--- src/rtl/abejaruco_mem_pkg.sv ---
// Shared defaults, FSM state type and helpers for the memory port arbiter.
package abejaruco_mem_pkg;

    localparam int DEF_ADDRESS_WIDTH = 32;
    localparam int DEF_LINE_WIDTH    = 128;
    localparam int DEF_STARVE_LIMIT  = 2;

    typedef enum logic [1:0] {
        IDLE,
        GRANT_IC,
        GRANT_DC,
        RESPOND
    } arb_state_e;

    // Two-bit counter that sticks at its maximum instead of wrapping.
    function automatic logic [1:0] sat_inc(input logic [1:0] value);
        return (value == 2'd3) ? value : value + 2'd1;
    endfunction

endpackage

--- src/rtl/memory_port_arbiter_if.sv ---
// I-cache, D-cache and main-memory handshake bundle for the memory port arbiter.
interface memory_port_arbiter_if
    import abejaruco_mem_pkg::*;
#(
    parameter int ADDRESS_WIDTH = DEF_ADDRESS_WIDTH,
    parameter int LINE_WIDTH    = DEF_LINE_WIDTH
) ();

    logic                     ic_req;
    logic [ADDRESS_WIDTH-1:0] ic_addr;
    logic                     ic_ready;
    logic [LINE_WIDTH-1:0]    ic_line;

    logic                     dc_req;
    logic                     dc_we;
    logic [ADDRESS_WIDTH-1:0] dc_addr;
    logic [LINE_WIDTH-1:0]    dc_wline;
    logic                     dc_ready;
    logic [LINE_WIDTH-1:0]    dc_line;

    logic                     mem_req;
    logic                     mem_we;
    logic [ADDRESS_WIDTH-1:0] mem_addr;
    logic [LINE_WIDTH-1:0]    mem_wline;
    logic                     mem_ready;
    logic [LINE_WIDTH-1:0]    mem_rline;

    logic                     busy;

    // The arbiter side.
    modport slave (
        input  ic_req, ic_addr,
        input  dc_req, dc_we, dc_addr, dc_wline,
        input  mem_ready, mem_rline,
        output ic_ready, ic_line,
        output dc_ready, dc_line,
        output mem_req, mem_we, mem_addr, mem_wline,
        output busy
    );

    // The caches plus main memory, i.e. everything around the arbiter.
    modport master (
        output ic_req, ic_addr,
        output dc_req, dc_we, dc_addr, dc_wline,
        output mem_ready, mem_rline,
        input  ic_ready, ic_line,
        input  dc_ready, dc_line,
        input  mem_req, mem_we, mem_addr, mem_wline,
        input  busy
    );

endinterface

--- src/rtl/memory_port_arbiter.sv ---
// Shares one main-memory port between the I-cache and D-cache; D wins by
// default, I wins once it has watched STARVE_LIMIT consecutive D-grants.
module memory_port_arbiter
    import abejaruco_mem_pkg::*;
#(
    parameter int ADDRESS_WIDTH = DEF_ADDRESS_WIDTH,
    parameter int LINE_WIDTH    = DEF_LINE_WIDTH,
    parameter int STARVE_LIMIT  = DEF_STARVE_LIMIT
) (
    input logic                   clk,
    input logic                   rst,
    memory_port_arbiter_if.slave  bus
);

    localparam logic [ADDRESS_WIDTH-1:0] ZERO_ADDR = '0;
    localparam logic [LINE_WIDTH-1:0]    ZERO_LINE = '0;

    arb_state_e state;
    logic [1:0] starve_cnt;
    logic       ic_wins;

    assign ic_wins = bus.ic_req && (int'(starve_cnt) >= STARVE_LIMIT);

    // The mem_* registers double as the latched request: they are loaded on
    // the grant edge and stay frozen until mem_ready, so later input changes
    // from the requester cannot leak into an open transaction.
    always_ff @(posedge clk) begin
        if (rst) begin
            state         <= IDLE;
            starve_cnt    <= 2'd0;
            bus.busy      <= 1'b0;
            bus.mem_req   <= 1'b0;
            bus.mem_we    <= 1'b0;
            bus.mem_addr  <= ZERO_ADDR;
            bus.mem_wline <= ZERO_LINE;
            bus.ic_ready  <= 1'b0;
            bus.ic_line   <= ZERO_LINE;
            bus.dc_ready  <= 1'b0;
            bus.dc_line   <= ZERO_LINE;
        end else begin
            // NOTE: every assignment here is non-blocking so all registers
            // sample the same pre-edge values; a blocking '=' would let later
            // lines see already-updated state within the same edge.
            case (state)
                IDLE: begin
                    if (bus.dc_req && !ic_wins) begin
                        state         <= GRANT_DC;
                        bus.busy      <= 1'b1;
                        bus.mem_req   <= 1'b1;
                        bus.mem_we    <= bus.dc_we;
                        bus.mem_addr  <= bus.dc_addr;
                        bus.mem_wline <= bus.dc_wline;
                        starve_cnt    <= bus.ic_req ? sat_inc(starve_cnt) : 2'd0;
                    end else if (bus.ic_req) begin
                        state         <= GRANT_IC;
                        bus.busy      <= 1'b1;
                        bus.mem_req   <= 1'b1;
                        bus.mem_we    <= 1'b0;
                        bus.mem_addr  <= bus.ic_addr;
                        bus.mem_wline <= ZERO_LINE;
                        starve_cnt    <= 2'd0;
                    end
                end

                GRANT_IC, GRANT_DC: begin
                    if (bus.mem_ready) begin
                        state         <= RESPOND;
                        bus.mem_req   <= 1'b0;
                        bus.mem_we    <= 1'b0;
                        bus.mem_addr  <= ZERO_ADDR;
                        bus.mem_wline <= ZERO_LINE;
                        if (state == GRANT_DC) begin
                            // A completed write-back returns an all-zero line.
                            bus.dc_ready <= 1'b1;
                            bus.dc_line  <= bus.mem_we ? ZERO_LINE : bus.mem_rline;
                        end else begin
                            bus.ic_ready <= 1'b1;
                            bus.ic_line  <= bus.mem_rline;
                        end
                    end
                end

                RESPOND: begin
                    state        <= IDLE;
                    bus.busy     <= 1'b0;
                    bus.ic_ready <= 1'b0;
                    bus.ic_line  <= ZERO_LINE;
                    bus.dc_ready <= 1'b0;
                    bus.dc_line  <= ZERO_LINE;
                end

                default: state <= IDLE;
            endcase
        end
    end

endmodule
--- src/flat_wrapper.sv ---
// flat-port wrapper written by rule: the top's interface ports become plain ports
module memory_port_arbiter_flat import abejaruco_mem_pkg::*;
#(
    parameter int ADDRESS_WIDTH = DEF_ADDRESS_WIDTH,
    parameter int LINE_WIDTH    = DEF_LINE_WIDTH,
    parameter int STARVE_LIMIT  = DEF_STARVE_LIMIT
)
  (clk, rst, bus_ic_req, bus_ic_addr, bus_dc_req, bus_dc_we, bus_dc_addr, bus_dc_wline, bus_mem_ready, bus_mem_rline, bus_ic_ready, bus_ic_line, bus_dc_ready, bus_dc_line, bus_mem_req, bus_mem_we, bus_mem_addr, bus_mem_wline, bus_busy);
  memory_port_arbiter_if #(.ADDRESS_WIDTH(ADDRESS_WIDTH), .LINE_WIDTH(LINE_WIDTH)) bus_i ();
  input logic clk;
  input logic rst;
  input wire logic [$bits(bus_i.ic_req)-1:0] bus_ic_req;
  input wire logic [$bits(bus_i.ic_addr)-1:0] bus_ic_addr;
  input wire logic [$bits(bus_i.dc_req)-1:0] bus_dc_req;
  input wire logic [$bits(bus_i.dc_we)-1:0] bus_dc_we;
  input wire logic [$bits(bus_i.dc_addr)-1:0] bus_dc_addr;
  input wire logic [$bits(bus_i.dc_wline)-1:0] bus_dc_wline;
  input wire logic [$bits(bus_i.mem_ready)-1:0] bus_mem_ready;
  input wire logic [$bits(bus_i.mem_rline)-1:0] bus_mem_rline;
  output wire logic [$bits(bus_i.ic_ready)-1:0] bus_ic_ready;
  output wire logic [$bits(bus_i.ic_line)-1:0] bus_ic_line;
  output wire logic [$bits(bus_i.dc_ready)-1:0] bus_dc_ready;
  output wire logic [$bits(bus_i.dc_line)-1:0] bus_dc_line;
  output wire logic [$bits(bus_i.mem_req)-1:0] bus_mem_req;
  output wire logic [$bits(bus_i.mem_we)-1:0] bus_mem_we;
  output wire logic [$bits(bus_i.mem_addr)-1:0] bus_mem_addr;
  output wire logic [$bits(bus_i.mem_wline)-1:0] bus_mem_wline;
  output wire logic [$bits(bus_i.busy)-1:0] bus_busy;
  assign bus_i.ic_req = bus_ic_req;
  assign bus_i.ic_addr = bus_ic_addr;
  assign bus_i.dc_req = bus_dc_req;
  assign bus_i.dc_we = bus_dc_we;
  assign bus_i.dc_addr = bus_dc_addr;
  assign bus_i.dc_wline = bus_dc_wline;
  assign bus_i.mem_ready = bus_mem_ready;
  assign bus_i.mem_rline = bus_mem_rline;
  assign bus_ic_ready = bus_i.ic_ready;
  assign bus_ic_line = bus_i.ic_line;
  assign bus_dc_ready = bus_i.dc_ready;
  assign bus_dc_line = bus_i.dc_line;
  assign bus_mem_req = bus_i.mem_req;
  assign bus_mem_we = bus_i.mem_we;
  assign bus_mem_addr = bus_i.mem_addr;
  assign bus_mem_wline = bus_i.mem_wline;
  assign bus_busy = bus_i.busy;
  memory_port_arbiter #(.ADDRESS_WIDTH(ADDRESS_WIDTH), .LINE_WIDTH(LINE_WIDTH), .STARVE_LIMIT(STARVE_LIMIT)) u_core (.clk(clk), .rst(rst), .bus(bus_i));
endmodule
--- config.mk ---
export PLATFORM = ihp-sg13g2
export DESIGN_NAME = memory_port_arbiter_flat
export DESIGN_NICKNAME = d
export VERILOG_FILES = /design/src/rtl/abejaruco_mem_pkg.sv /design/src/rtl/memory_port_arbiter_if.sv /design/src/rtl/memory_port_arbiter.sv /design/src/flat_wrapper.sv
export SDC_FILE = /design/constraint.sdc
export NUM_CORES = 1
export LEC_CHECK = 0
export BUFFER_PORTS_ARGS = -buffer_cell sg13g2_buf_2
export CELL_PAD_IN_SITES_DETAIL_PLACEMENT = 0
export CELL_PAD_IN_SITES_GLOBAL_PLACEMENT = 1
export CORE_ASPECT_RATIO = 0.7
export CORE_MARGIN = 30
export CORE_UTILIZATION = 43
export CTS_BUF_LIST = sg13g2_buf_16
export DETAILED_ROUTE_END_ITERATION = 12
export PLACE_DENSITY_LB_ADDON = 0.1
export RECOVER_POWER = 25
export SLEW_MARGIN = 20
export SYNTH_ARGS = -nofsm -noshare
export SYNTH_HDL_FRONTEND = slang
export SYNTH_SLANG_ARGS = --single-unit
--- constraint.sdc ---
create_clock -name clk -period 2.3 [get_ports clk]
set_input_delay 0.115 -clock clk [delete_from_list [all_inputs] [get_ports clk]]
set_output_delay 0.115 -clock clk [all_outputs]
set_load 0.02 [all_outputs]
### After elaboration in Yosys (flattened, before gate mapping)

Index checks and enable logic that the tools add are counted.

| word-level totals | value |
|---|---|
| register bits | 425 |
| word-level logic and storage cells | 74 |
| input bits | 326 |
| output and inout bits | 421 |

| cells by class | value |
|---|---|
| multiplexer cells | 37 |
| $add $sub $neg | 1 |
| $lt $le $gt $ge | 1 |
| equality and inequality tests | 9 |
| reduce and logical (&&, ||, !) cells | 15 |

Operator list:

| cell | count |
|---|---|
| $mux W128 | 8 |
| $pmux W128 S2 | 3 |
| $mux W32 | 3 |
| $pmux W32 S2 | 1 |
| $mux W2 | 7 |
| $reduce_and A3 Y1 | 4 |
| $pmux W1 S2 | 5 |
| $mux W1 | 9 |
| $reduce_bool A2 Y1 | 4 |
| $eq A2 B2 Y1 const B | 3 |
| $pmux W2 S3 | 1 |
| $ne A2 B2 Y1 const B | 2 |
| $reduce_and A2 Y1 | 2 |
| $ne A3 B2 Y1 const B | 1 |
| $ne A3 B3 Y1 const B | 1 |
| $add A2 B1 Y2 const B | 1 |
| $eq A2 B1 Y1 const B | 1 |
| $ge A2 B2 Y1 const B | 1 |
| $logic_and A1 B1 Y1 | 2 |
| $logic_not A2 Y1 | 1 |
| $ne A2 B1 Y1 const B | 1 |
| $reduce_or A2 Y1 | 1 |
| $logic_not A1 Y1 | 1 |

### Logic depth before layout (Yosys ltp)

Gate-level depths: netlist (run 1).

| logic depth | value |
|---|---|
| word-level depth | 6 |
| depth in mapped cells | 9 |
| mapped depth without buffers | 4 |

### Least setup slack after synthesis (run 1)

OpenSTA, ideal clock, no wires.

| timing | value |
|---|---|
| path type | register to register |
| start | register u_core.state[1] |
| end | register, netlist name u_core.bus.mem_wline[100] |
| slack | 1.153 ns |
| setup time | 0.118 ns |
| arrival time | 1.029 ns |
| buffers on the path | 5 |
| cell stages (with the launch flop) | 10 |
| cell sequence | dfrbpq_1 -> buf_8 -> or2_1 -> buf_4 -> a221oi_1 -> buf_2 -> buf_8 -> buf_8 -> and2_1 -> mux2_1 |

| on the way | value |
|---|---|
| longest elaborated chain between the ends | 4 |
| elaborated cells between the ends (all ways) | 9 |
| classes of those cells | eq/ne (4); mux (1); reduce/logical (4) |

RTL lines:

| element | line | text |
|---|---|---|
| from (decl) | memory_port_arbiter.sv:18 | `arb_state_e state;` |
| from (signal assigned) | memory_port_arbiter.sv:29 | `state <= IDLE;` |
| from (signal assigned) | memory_port_arbiter.sv:47 | `state <= GRANT_DC;` |
| from (signal assigned) | memory_port_arbiter.sv:55 | `state <= GRANT_IC;` |
| $eq A2 B1 Y1 / $eq A2 B2 Y1 (equally long branches) | memory_port_arbiter.sv:44 | `case (state)` |
| $reduce_or A2 Y1 | memory_port_arbiter.sv:44 |  |
| $ne A2 B2 Y1 (no line) / $reduce_bool A2 Y1 (equally long branches) | n/a |  |
| $reduce_and A3 Y1 (no line) | n/a |  |

Parallel ways exist; a longest one is shown, timed or not.
A chain may end at the register's enable or synchronous reset.

### Final worst setup path (run 1)

| timing | value |
|---|---|
| start | register u_core.state[1] |
| end | register, netlist name u_core.bus.dc_line[94] |

| on the way | value |
|---|---|
| longest elaborated chain between the ends | 4 |
| elaborated cells between the ends (all ways) | 9 |
| classes of those cells | eq/ne (5); mux (1); reduce/logical (3) |

RTL lines:

| element | line |
|---|---|
| $eq A2 B1 Y1 / $eq A2 B2 Y1 (equally long branches) | memory_port_arbiter.sv:44, memory_port_arbiter.sv:72 |
| $reduce_or A2 Y1 | memory_port_arbiter.sv:44 |
| $ne A2 B1 Y1 (no line), or another cell as far along | n/a |
| $reduce_and A3 Y1 (no line) | n/a |

Parallel ways exist; a longest one is shown, timed or not.

==> flow_metrics.py, run 1 <==
metrics = {
    "clock_tree": {
        "root_buffer": "buf_16",
        "clock_latency_ns": 0.29,
        "cts_buffers": 63,
        "clock-sinks": 425,
        "path_clk_slew_ns": 0.03,
        "htreeDepth": 3,
        "tritoncts": "built",
        "clockBufferDepth": 3,
    },
    "sta": {
        "tightest_slew_ns": 0.4762,
        "finalSetupTns_ns": 0,
        "fin_crit_sh_pct": 86.27,
        "final-max-slew-violation-count": 0,
        "hold_violations": 0,
        "max_slew_margin_pct": 81.01,
        "drv_fanout": 0,
        "setup_slack_ns": 0.3158,
        "rsz0062_at_grt": "no",
        "whs_ns": 0.04191,
        "min_period_ns": 1.984,
        "finalSetupViolations": 0,
        "fin_skew_ns": 0.007477,
        "timing.fmax_mhz": 504.0,
    },
    "grt": {
        "grt_pass1_vias": 17870,
        "grt_remaining_overflow": 0,
        "grt_pass1_wl_microns": 150000,
        "grt_antenna_before_repair": 0,
        "grt_usage_pct": 11.39,
        "grt_max_degree": 9,
    },
    "detailed_routing": {
        "viasPerCell": 5.459,
        "drt-initial-drc-count": 1262,
        "wirelength_microns": 107500,
        "routedWlPerCell_microns": 33.28,
        "ant_nets": 0,
        "first_pass_iters": 5,
        "drc_errors": 0,
        "vias": 17630,
    },
    "floorplanning": {
        "initial_core_util_pct": 43.44,
        "core.rowCount": 62,
        "coreArea_sq_mm": 0.07897,
        "die_y_microns": 296.3,
        "dieArea_sq_mm": 0.1178,
        "io_pins": 747,
        "taps": 0,
        "die_x_microns": 397.6,
    },
    "logic_synthesis": {
        "synth_top_cell_area_share_pct": 60.71,
        "ys_top_cells_by_area": "dfrbpq_1, mux2_1, nand2_1, a21oi_1, a22oi_1",
        "synth_cells": 1790,
        "synth_most_common_cell": "dfrbpq_1",
        "ys_ff_latch": 425,
        "avgSynthCellArea_sq_um": 19.16,
        "synth-seq-area-share_pct": 60.71,
        "yosysUniqueCellTypes": 27,
        "synth_commonest_cells": "dfrbpq_1, nand2_1, a21oi_1",
        "yosys_most_used_dff": "dfrbpq_1",
        "syn-cell-area_sq_mm": 0.03430,
        "yosys.area.top_type": "dfrbpq_1",
        "yosys_warnings": 1,
    },
    "worst_setup_path": {
        "cp_top_family": "buffers and inverters",
        "worstSetupPathType": "reg -> reg",
        "critPathMaxStageDelay_ns": 0.37,
        "worst_setup_path_start_kind": "register",
        "cp_common_cell": "buf_1",
        "crit_chain": "buf_1 -> nand3b_1 -> nor2_1 -> buf_8 -> buf_8 -> buf_1 -> buf_1 -> buf_1 -> a22oi_1 -> nor2_1",
        "path_max_fanout": 8,
        "crit_arrival_ns": 2.13,
        "cp_num_buf_inv": 6,
        "cp-end-kind": "register",
        "cp_data_required_time_ns": 2.45,
        "slowest_stage": "nor2_1",
    },
    "placed_design": {
        "io_buffers": 746,
        "gp_congestion": 0.5754,
        "pre_cts_ws_ns": 0.3019,
        "hpwl_microns": 91170,
    },
    "run_status": {
        "outcome": "finished clean",
    },
    "power": {
        "powerDensity_mw_per_mm2": 387.8,
        "ir_drop_uv": 10210,
        "leakagePower_uw": 2.172,
    },
    "worst_hold_path": {
        "worstHoldPathType": "in -> reg",
    },
    "final_layout": {
        "num-nets-final": 3553,
        "areaGrowthSynthToFinish_pct": 42.87,
        "diodes": 0,
        "fillers": 4174,
        "drive_gt1_share_pct": 19.79,
    },
    "run": {
        "max_cap_violations": 0,
    },
}
worst reg2reg max path: cells and delay by family (launching register included):
kind | cells | stage delay [ns]
compound gates | 1 | 0.11
flops | 1 | 0.20
simple gates | 3 | 0.63
buf+inv | 6 | 0.90
sequential cells by signal, indices dropped and copies added (netlist names):
| signal | flops |
|---|---|
| u_core.bus.dc_line | 128 |
| u_core.state | 2 |
| u_core.bus.ic_line | 128 |
| u_core.bus.busy | 1 |
| u_core.bus.mem_wline | 128 |
| u_core.bus.mem_req | 1 |
| u_core.bus.mem_we | 1 |
| u_core.bus.ic_ready | 1 |
| u_core.bus.dc_ready | 1 |
| u_core.starve_cnt | 2 |
| u_core.bus.mem_addr | 32 |
cells in the final DEF (no fill, tap or decap):
cell type / synthesis / routed
a21o_1: 32 / 32
a21oi_1: 165 / 165
a221oi_1: 1 / 1
a22oi_1: 130 / 130
and2_1: 131 / 131
buf_1: 101 / 416
buf_16: 0 / 66
buf_2: 24 / 553
buf_4: 4 / 6
buf_8: 30 / 9
dfrbpq_1: 425 / 425
dlygate4sd3_1: 0 / 123
inv_1: 8 / 9
mux2_1: 130 / 130
nand2_1: 259 / 259
nand2_2: 1 / 1
nand2b_1: 4 / 4
nand3_1: 32 / 32
nand3b_1: 1 / 1
nand4_1: 1 / 1
nor2_1: 136 / 136
nor2_2: 2 / 2
nor2b_1: 130 / 130
nor3_2: 1 / 1
nor4_2: 1 / 1
o21ai_1: 37 / 37
or2_1: 2 / 2
or3_1: 1 / 1
tiehi: 1 / 425
area by class of cell:
type	count	area, sq um	area share [%]
Sequential cell	425	20820	42.49
Multi-Input combinational cell	1197	11710	23.90
Timing Repair Buffer	1107	10340	21.11
Tie cell	425	3084	6.294
Clock buffer	66	2994	6.109
Inverter	8	43.55	0.08886
Clock inverter	1	5.443	0.01111
final timing paths:
| kind | startpoint | endpoint | slack [ns] | cells after the start |
|---|---|---|---|---|
| hold reg to reg | u_core.bus.ic_ready | u_core.bus.ic_ready | 0.29 | 2 |
| setup reg to reg | u_core.state[1] | u_core.bus.dc_line[94] | 0.32 | 10 |
| setup / recovery | u_core.state[1] | u_core.bus.dc_line[94] | 0.32 | 10 |
| hold / removal | bus_mem_rline[102] | u_core.bus.ic_line[102] | 0.04 | 3 |
cell families (layout without fill, tap and decap cells):
| kind of cell | after synthesis | after routing | synth area share [%] |
|---|---|---|---|
| DFF | 425 | 425 | 60.71 |
| other | 1 | 425 | 0.02116 |
| muxes | 130 | 130 | 6.877 |
| and+or+nand+nor | 702 | 702 | 16.58 |
| buffers and inverters | 167 | 1182 | 5.132 |
| AOI/OAI and AO/OA | 365 | 365 | 10.68 |
report_power, final:
| group | switching (uW) | internal, uW |
|---|---|---|
| Sequential | 120 | 10500 |
| Clock | 2180 | 4170 |
| Combinational | 1110 | 924 |
routing by layer:
metal	wire length (microns)	up-vias	part of all wire [%]	global-route usage (%)
Metal1	-	8802	-	-
Metal2	63020	8271	59	31.58
Metal3	39600	549	37	15.27
Metal4	4801	5	4.5	0.4275
Metal5	31	-	0.029	0
what timing repair did:
action | 4_1_cts | 5_1_grt
setup buffers | 0 | 0
endpoints found under the hold margin | 206 | 0
hold buffers | 123 | 0
resized for setup | 0 | 0
metrics by stage:
step	std cells	utilization (%)	cell area, sq um	power [uW]
finish	3229	62.06	49010	19010
global placement	3037	56.18	44370	12610
global route	3229	62.06	49010	19500
floorplan	2214	-	37380	11840
CTS	3229	62.54	49390	19120
detailed placement	3039	56.20	44380	12630
Power figures use the tool's default switching activity.
==> run 2, diff against run 1 <==
--- a/config.mk
+++ b/config.mk
@@ -5,12 +5,13 @@
 export SDC_FILE = /design/constraint.sdc
 export NUM_CORES = 1
 export LEC_CHECK = 0
+export ABC_AREA = 1
 export BUFFER_PORTS_ARGS = -buffer_cell sg13g2_buf_2
 export CELL_PAD_IN_SITES_DETAIL_PLACEMENT = 0
 export CELL_PAD_IN_SITES_GLOBAL_PLACEMENT = 1
 export CORE_ASPECT_RATIO = 0.7
 export CORE_MARGIN = 30
-export CORE_UTILIZATION = 43
+export CORE_UTILIZATION = 44
 export CTS_BUF_LIST = sg13g2_buf_16
 export DETAILED_ROUTE_END_ITERATION = 12
 export PLACE_DENSITY_LB_ADDON = 0.1
==> flow_metrics.py, run 2 <==
metrics = {
    "logic_synthesis": {
        "ys_top_cells_by_area": "dfrbpq_1, nand2_1, nor2_1, nand3_1, a21oi_2",
        "synth_top_cell_area_share_pct": 53.46,
        "synth-seq-area-share_pct": 53.46,
        "synth_cells": 2399,
        "ys_ff_latch": 425,
        "yosys.area.top_type": "dfrbpq_1",
        "yosys_most_used_dff": "dfrbpq_1",
        "yosys_warnings": 1,
        "syn-cell-area_sq_mm": 0.03895,
        "synth_commonest_cells": "dfrbpq_1, nand2_1, nor2_1",
        "avgSynthCellArea_sq_um": 16.24,
        "synth_most_common_cell": "dfrbpq_1",
        "yosysUniqueCellTypes": 24,
    },
    "clock_tree": {
        "cts_buffers": 63,
        "clock_latency_ns": 0.29,
        "tritoncts": "built",
        "htreeDepth": 3,
        "clock-sinks": 425,
        "path_clk_slew_ns": 0.03,
        "root_buffer": "buf_16",
        "clockBufferDepth": 3,
        "cts_hold_buf": 102,
        "cts_setup_buffers": 0,
        "cts.repair.resized": 0,
    },
    "detailed_routing": {
        "vias": 20440,
        "first_pass_iters": 4,
        "top_layer_used": "Metal5",
        "drc_errors": 0,
        "wirelength_microns": 119200,
        "viasPerCell": 5.323,
        "wl_metal3_microns": 43400,
        "wl_metal4_microns": 5350,
        "drt-initial-drc-count": 1444,
        "routedWlPerCell_microns": 31.05,
        "wl_metal2_microns": 70490,
        "ant_nets": 0,
    },
    "power": {
        "powerDensity_mw_per_mm2": 496.7,
        "ir_drop_uv": 11050,
        "leakagePower_uw": 2.476,
    },
    "floorplanning": {
        "die_y_microns": 308.9,
        "dieArea_sq_mm": 0.1284,
        "coreArea_sq_mm": 0.08727,
        "core.rowCount": 65,
        "initial_core_util_pct": 44.63,
        "taps": 0,
        "io_pins": 747,
        "die_x_microns": 415.6,
    },
    "placed_design": {
        "dp_cells": 3668,
        "hpwl_microns": 100600,
        "io_buffers": 746,
        "gp_congestion": 0.5579,
    },
    "worst_setup_path": {
        "worst_setup_path_start_kind": "register",
        "crit_arrival_ns": 1.86,
        "crit_chain": "xnor2_1 -> buf_1 -> buf_1 -> buf_1 -> buf_1 -> nand3_1 -> nand2_1 -> nand2_1 -> nor2b_1",
        "cp_common_cell": "buf_1",
        "r2r-end": "u_core.bus.mem_wline[60]",
        "critPathMaxStageDelay_ns": 0.27,
        "path_max_fanout": 8,
        "cp-end-kind": "register",
        "worstSetupPathType": "reg -> reg",
        "worst-r2r-cell-count": 9,
        "timing.rr.start": "u_core.state[0]",
        "cp_num_buf_inv": 4,
        "cp_data_required_time_ns": 2.46,
        "crit_path_start": "u_core.state[0]",
        "cp_top_family": "buffers and inverters",
        "reg2reg_slack_ns": 0.60,
        "slowest_stage": "xnor2_1",
    },
    "grt": {
        "grt_usage_pct": 11.59,
        "grt_max_degree": 9,
        "grt_pass1_wl_microns": 166700,
        "grt_pass1_vias": 20700,
        "grt_antenna_before_repair": 0,
        "grt_remaining_overflow": 0,
    },
    "final_layout": {
        "fillers": 4818,
        "num-nets-final": 4164,
        "fin_cells": 3840,
        "mostFrequentLayoutCell": "buf_2",
        "largestRegisters": "u_core.bus.dc_line x128, u_core.bus.ic_line x128, u_core.bus.mem_wline x128",
        "diodes": 0,
        "drive_gt1_share_pct": 21.15,
        "most-common-layout-cells": "buf_2, buf_1, dfrbpq_1, tiehi, nand2_1",
        "areaGrowthSynthToFinish_pct": 34.25,
    },
    "sta": {
        "final-max-slew-violation-count": 0,
        "min_period_ns": 1.700,
        "tightest_slew_ns": 0.4105,
        "timing.fmax_mhz": 588.3,
        "finalSetupViolations": 0,
        "fin_skew_ns": 0.007053,
        "max_slew_margin_pct": 83.63,
        "hold_violations": 0,
        "drv_fanout": 0,
        "fin_crit_sh_pct": 73.91,
        "rsz0062_at_grt": "no",
        "finalSetupTns_ns": 0,
    },
    "worst_hold_path": {
        "hp-start": "bus_dc_wline[79]",
        "min_to": "u_core.bus.mem_wline[79]",
        "whs_path_depth": 5,
        "worstHoldPathType": "in -> reg",
    },
    "run_status": {
        "outcome": "finished clean",
    },
    "run": {
        "max_cap_violations": 0,
    },
}
## run 2: cell types whose count changed in the layout (fill, tap and decap cells not counted), moves of 64 or more
cell / previous run / this run
nor2_1: 136 / 315
nand3_1: 32 / 197
inv_1: 9 / 162
nand2_1: 259 / 394
and2_1: 131 / 0
mux2_1: 130 / 0
a21oi_2: 0 / 99
buf_1: 416 / 507
nor2_2: 2 / 93
nor3_1: 0 / 70
nand2b_1: 4 / 68
## run 2: cells by family (layout without fill, tap and decap cells)
kind of cell	Yosys count	in the layout	synth area share (%)
XOR/XNOR	1	1	0.03727
AO/OA/AOI/OAI	351	351	9.938
AND/OR/NAND/NOR	1247	1247	26.19
flip-flops	425	425	53.46
buffers and inverters	374	1391	10.36
other	1	425	0.01863
## run 2: worst max path at each step
stage | end | slack (ns) | depth (start not counted)
5_1_grt | u_core.bus.ic_line[89] | 0.38 | 9
4_1_cts | u_core.bus.ic_line[36] | 0.58 | 8
2_1_floorplan | u_core.bus.mem_wline[17] | 1.27 | 10
3_5_place_dp | u_core.bus.ic_line[36] | 0.58 | 8
6_report | u_core.bus.mem_wline[60] | 0.60 | 9
3_3_place_gp | u_core.bus.ic_line[88] | 0.65 | 9
## run 2: cell type report
class | count | area (sq um) | share of cell area, %
clock inverters | 1 | 5.443 | 0.01041
tie cells | 425 | 3084 | 5.899
clock buffers | 66 | 2994 | 5.725
repair buffers | 1158 | 10370 | 19.83
inverters | 166 | 930.8 | 1.780
flip-flops and latches | 425 | 20820 | 39.82
multi-input cells | 1599 | 14090 | 26.94
## run 2: stage by stage
stage / instance area (sq um) / setup slack (ns) / hold slack (ns) / utilization [%] / power [uW]
after floorplan: 42030 / 1.272 / 0.2195 / - / 17630
after global placement: 47950 / 0.6493 / 0.2754 / 54.95 / 19610
after detailed placement: 47960 / 0.5828 / 0.2802 / 54.95 / 19730
after CTS: 52620 / 0.5751 / 0.0002440 / 60.30 / 26250
after global routing: 52290 / 0.3835 / 0.005612 / 59.92 / 27110
final: 52290 / 0.6001 / 0.06744 / 59.92 / 25970
## run 2: power breakdown
group	switching [uW]	internal (uW)	total, uW
registers	558	12100	12600
logic	4500	2430	6930
clock network	2230	4170	6400
total	7280	18700	26000
## run 2: routing by layer
| layer | GRT usage [%] | vias to the layer above |
|---|---|---|
| Metal4 | 0.7992 | 2 |
| Metal5 | 0 | - |
| Metal1 | - | 10490 |
| Metal3 | 15.26 | 521 |
| Metal2 | 32.24 | 9432 |
## run 2: worst reg2reg max path, stage by stage, from the launching register on
cell      delay [ns]
dfrbpq_1        0.26
xnor2_1         0.27
buf_1           0.22
buf_1           0.19
buf_1           0.18
buf_1           0.18
nand3_1         0.10
nand2_1         0.06
nand2_1         0.05
nor2b_1         0.07
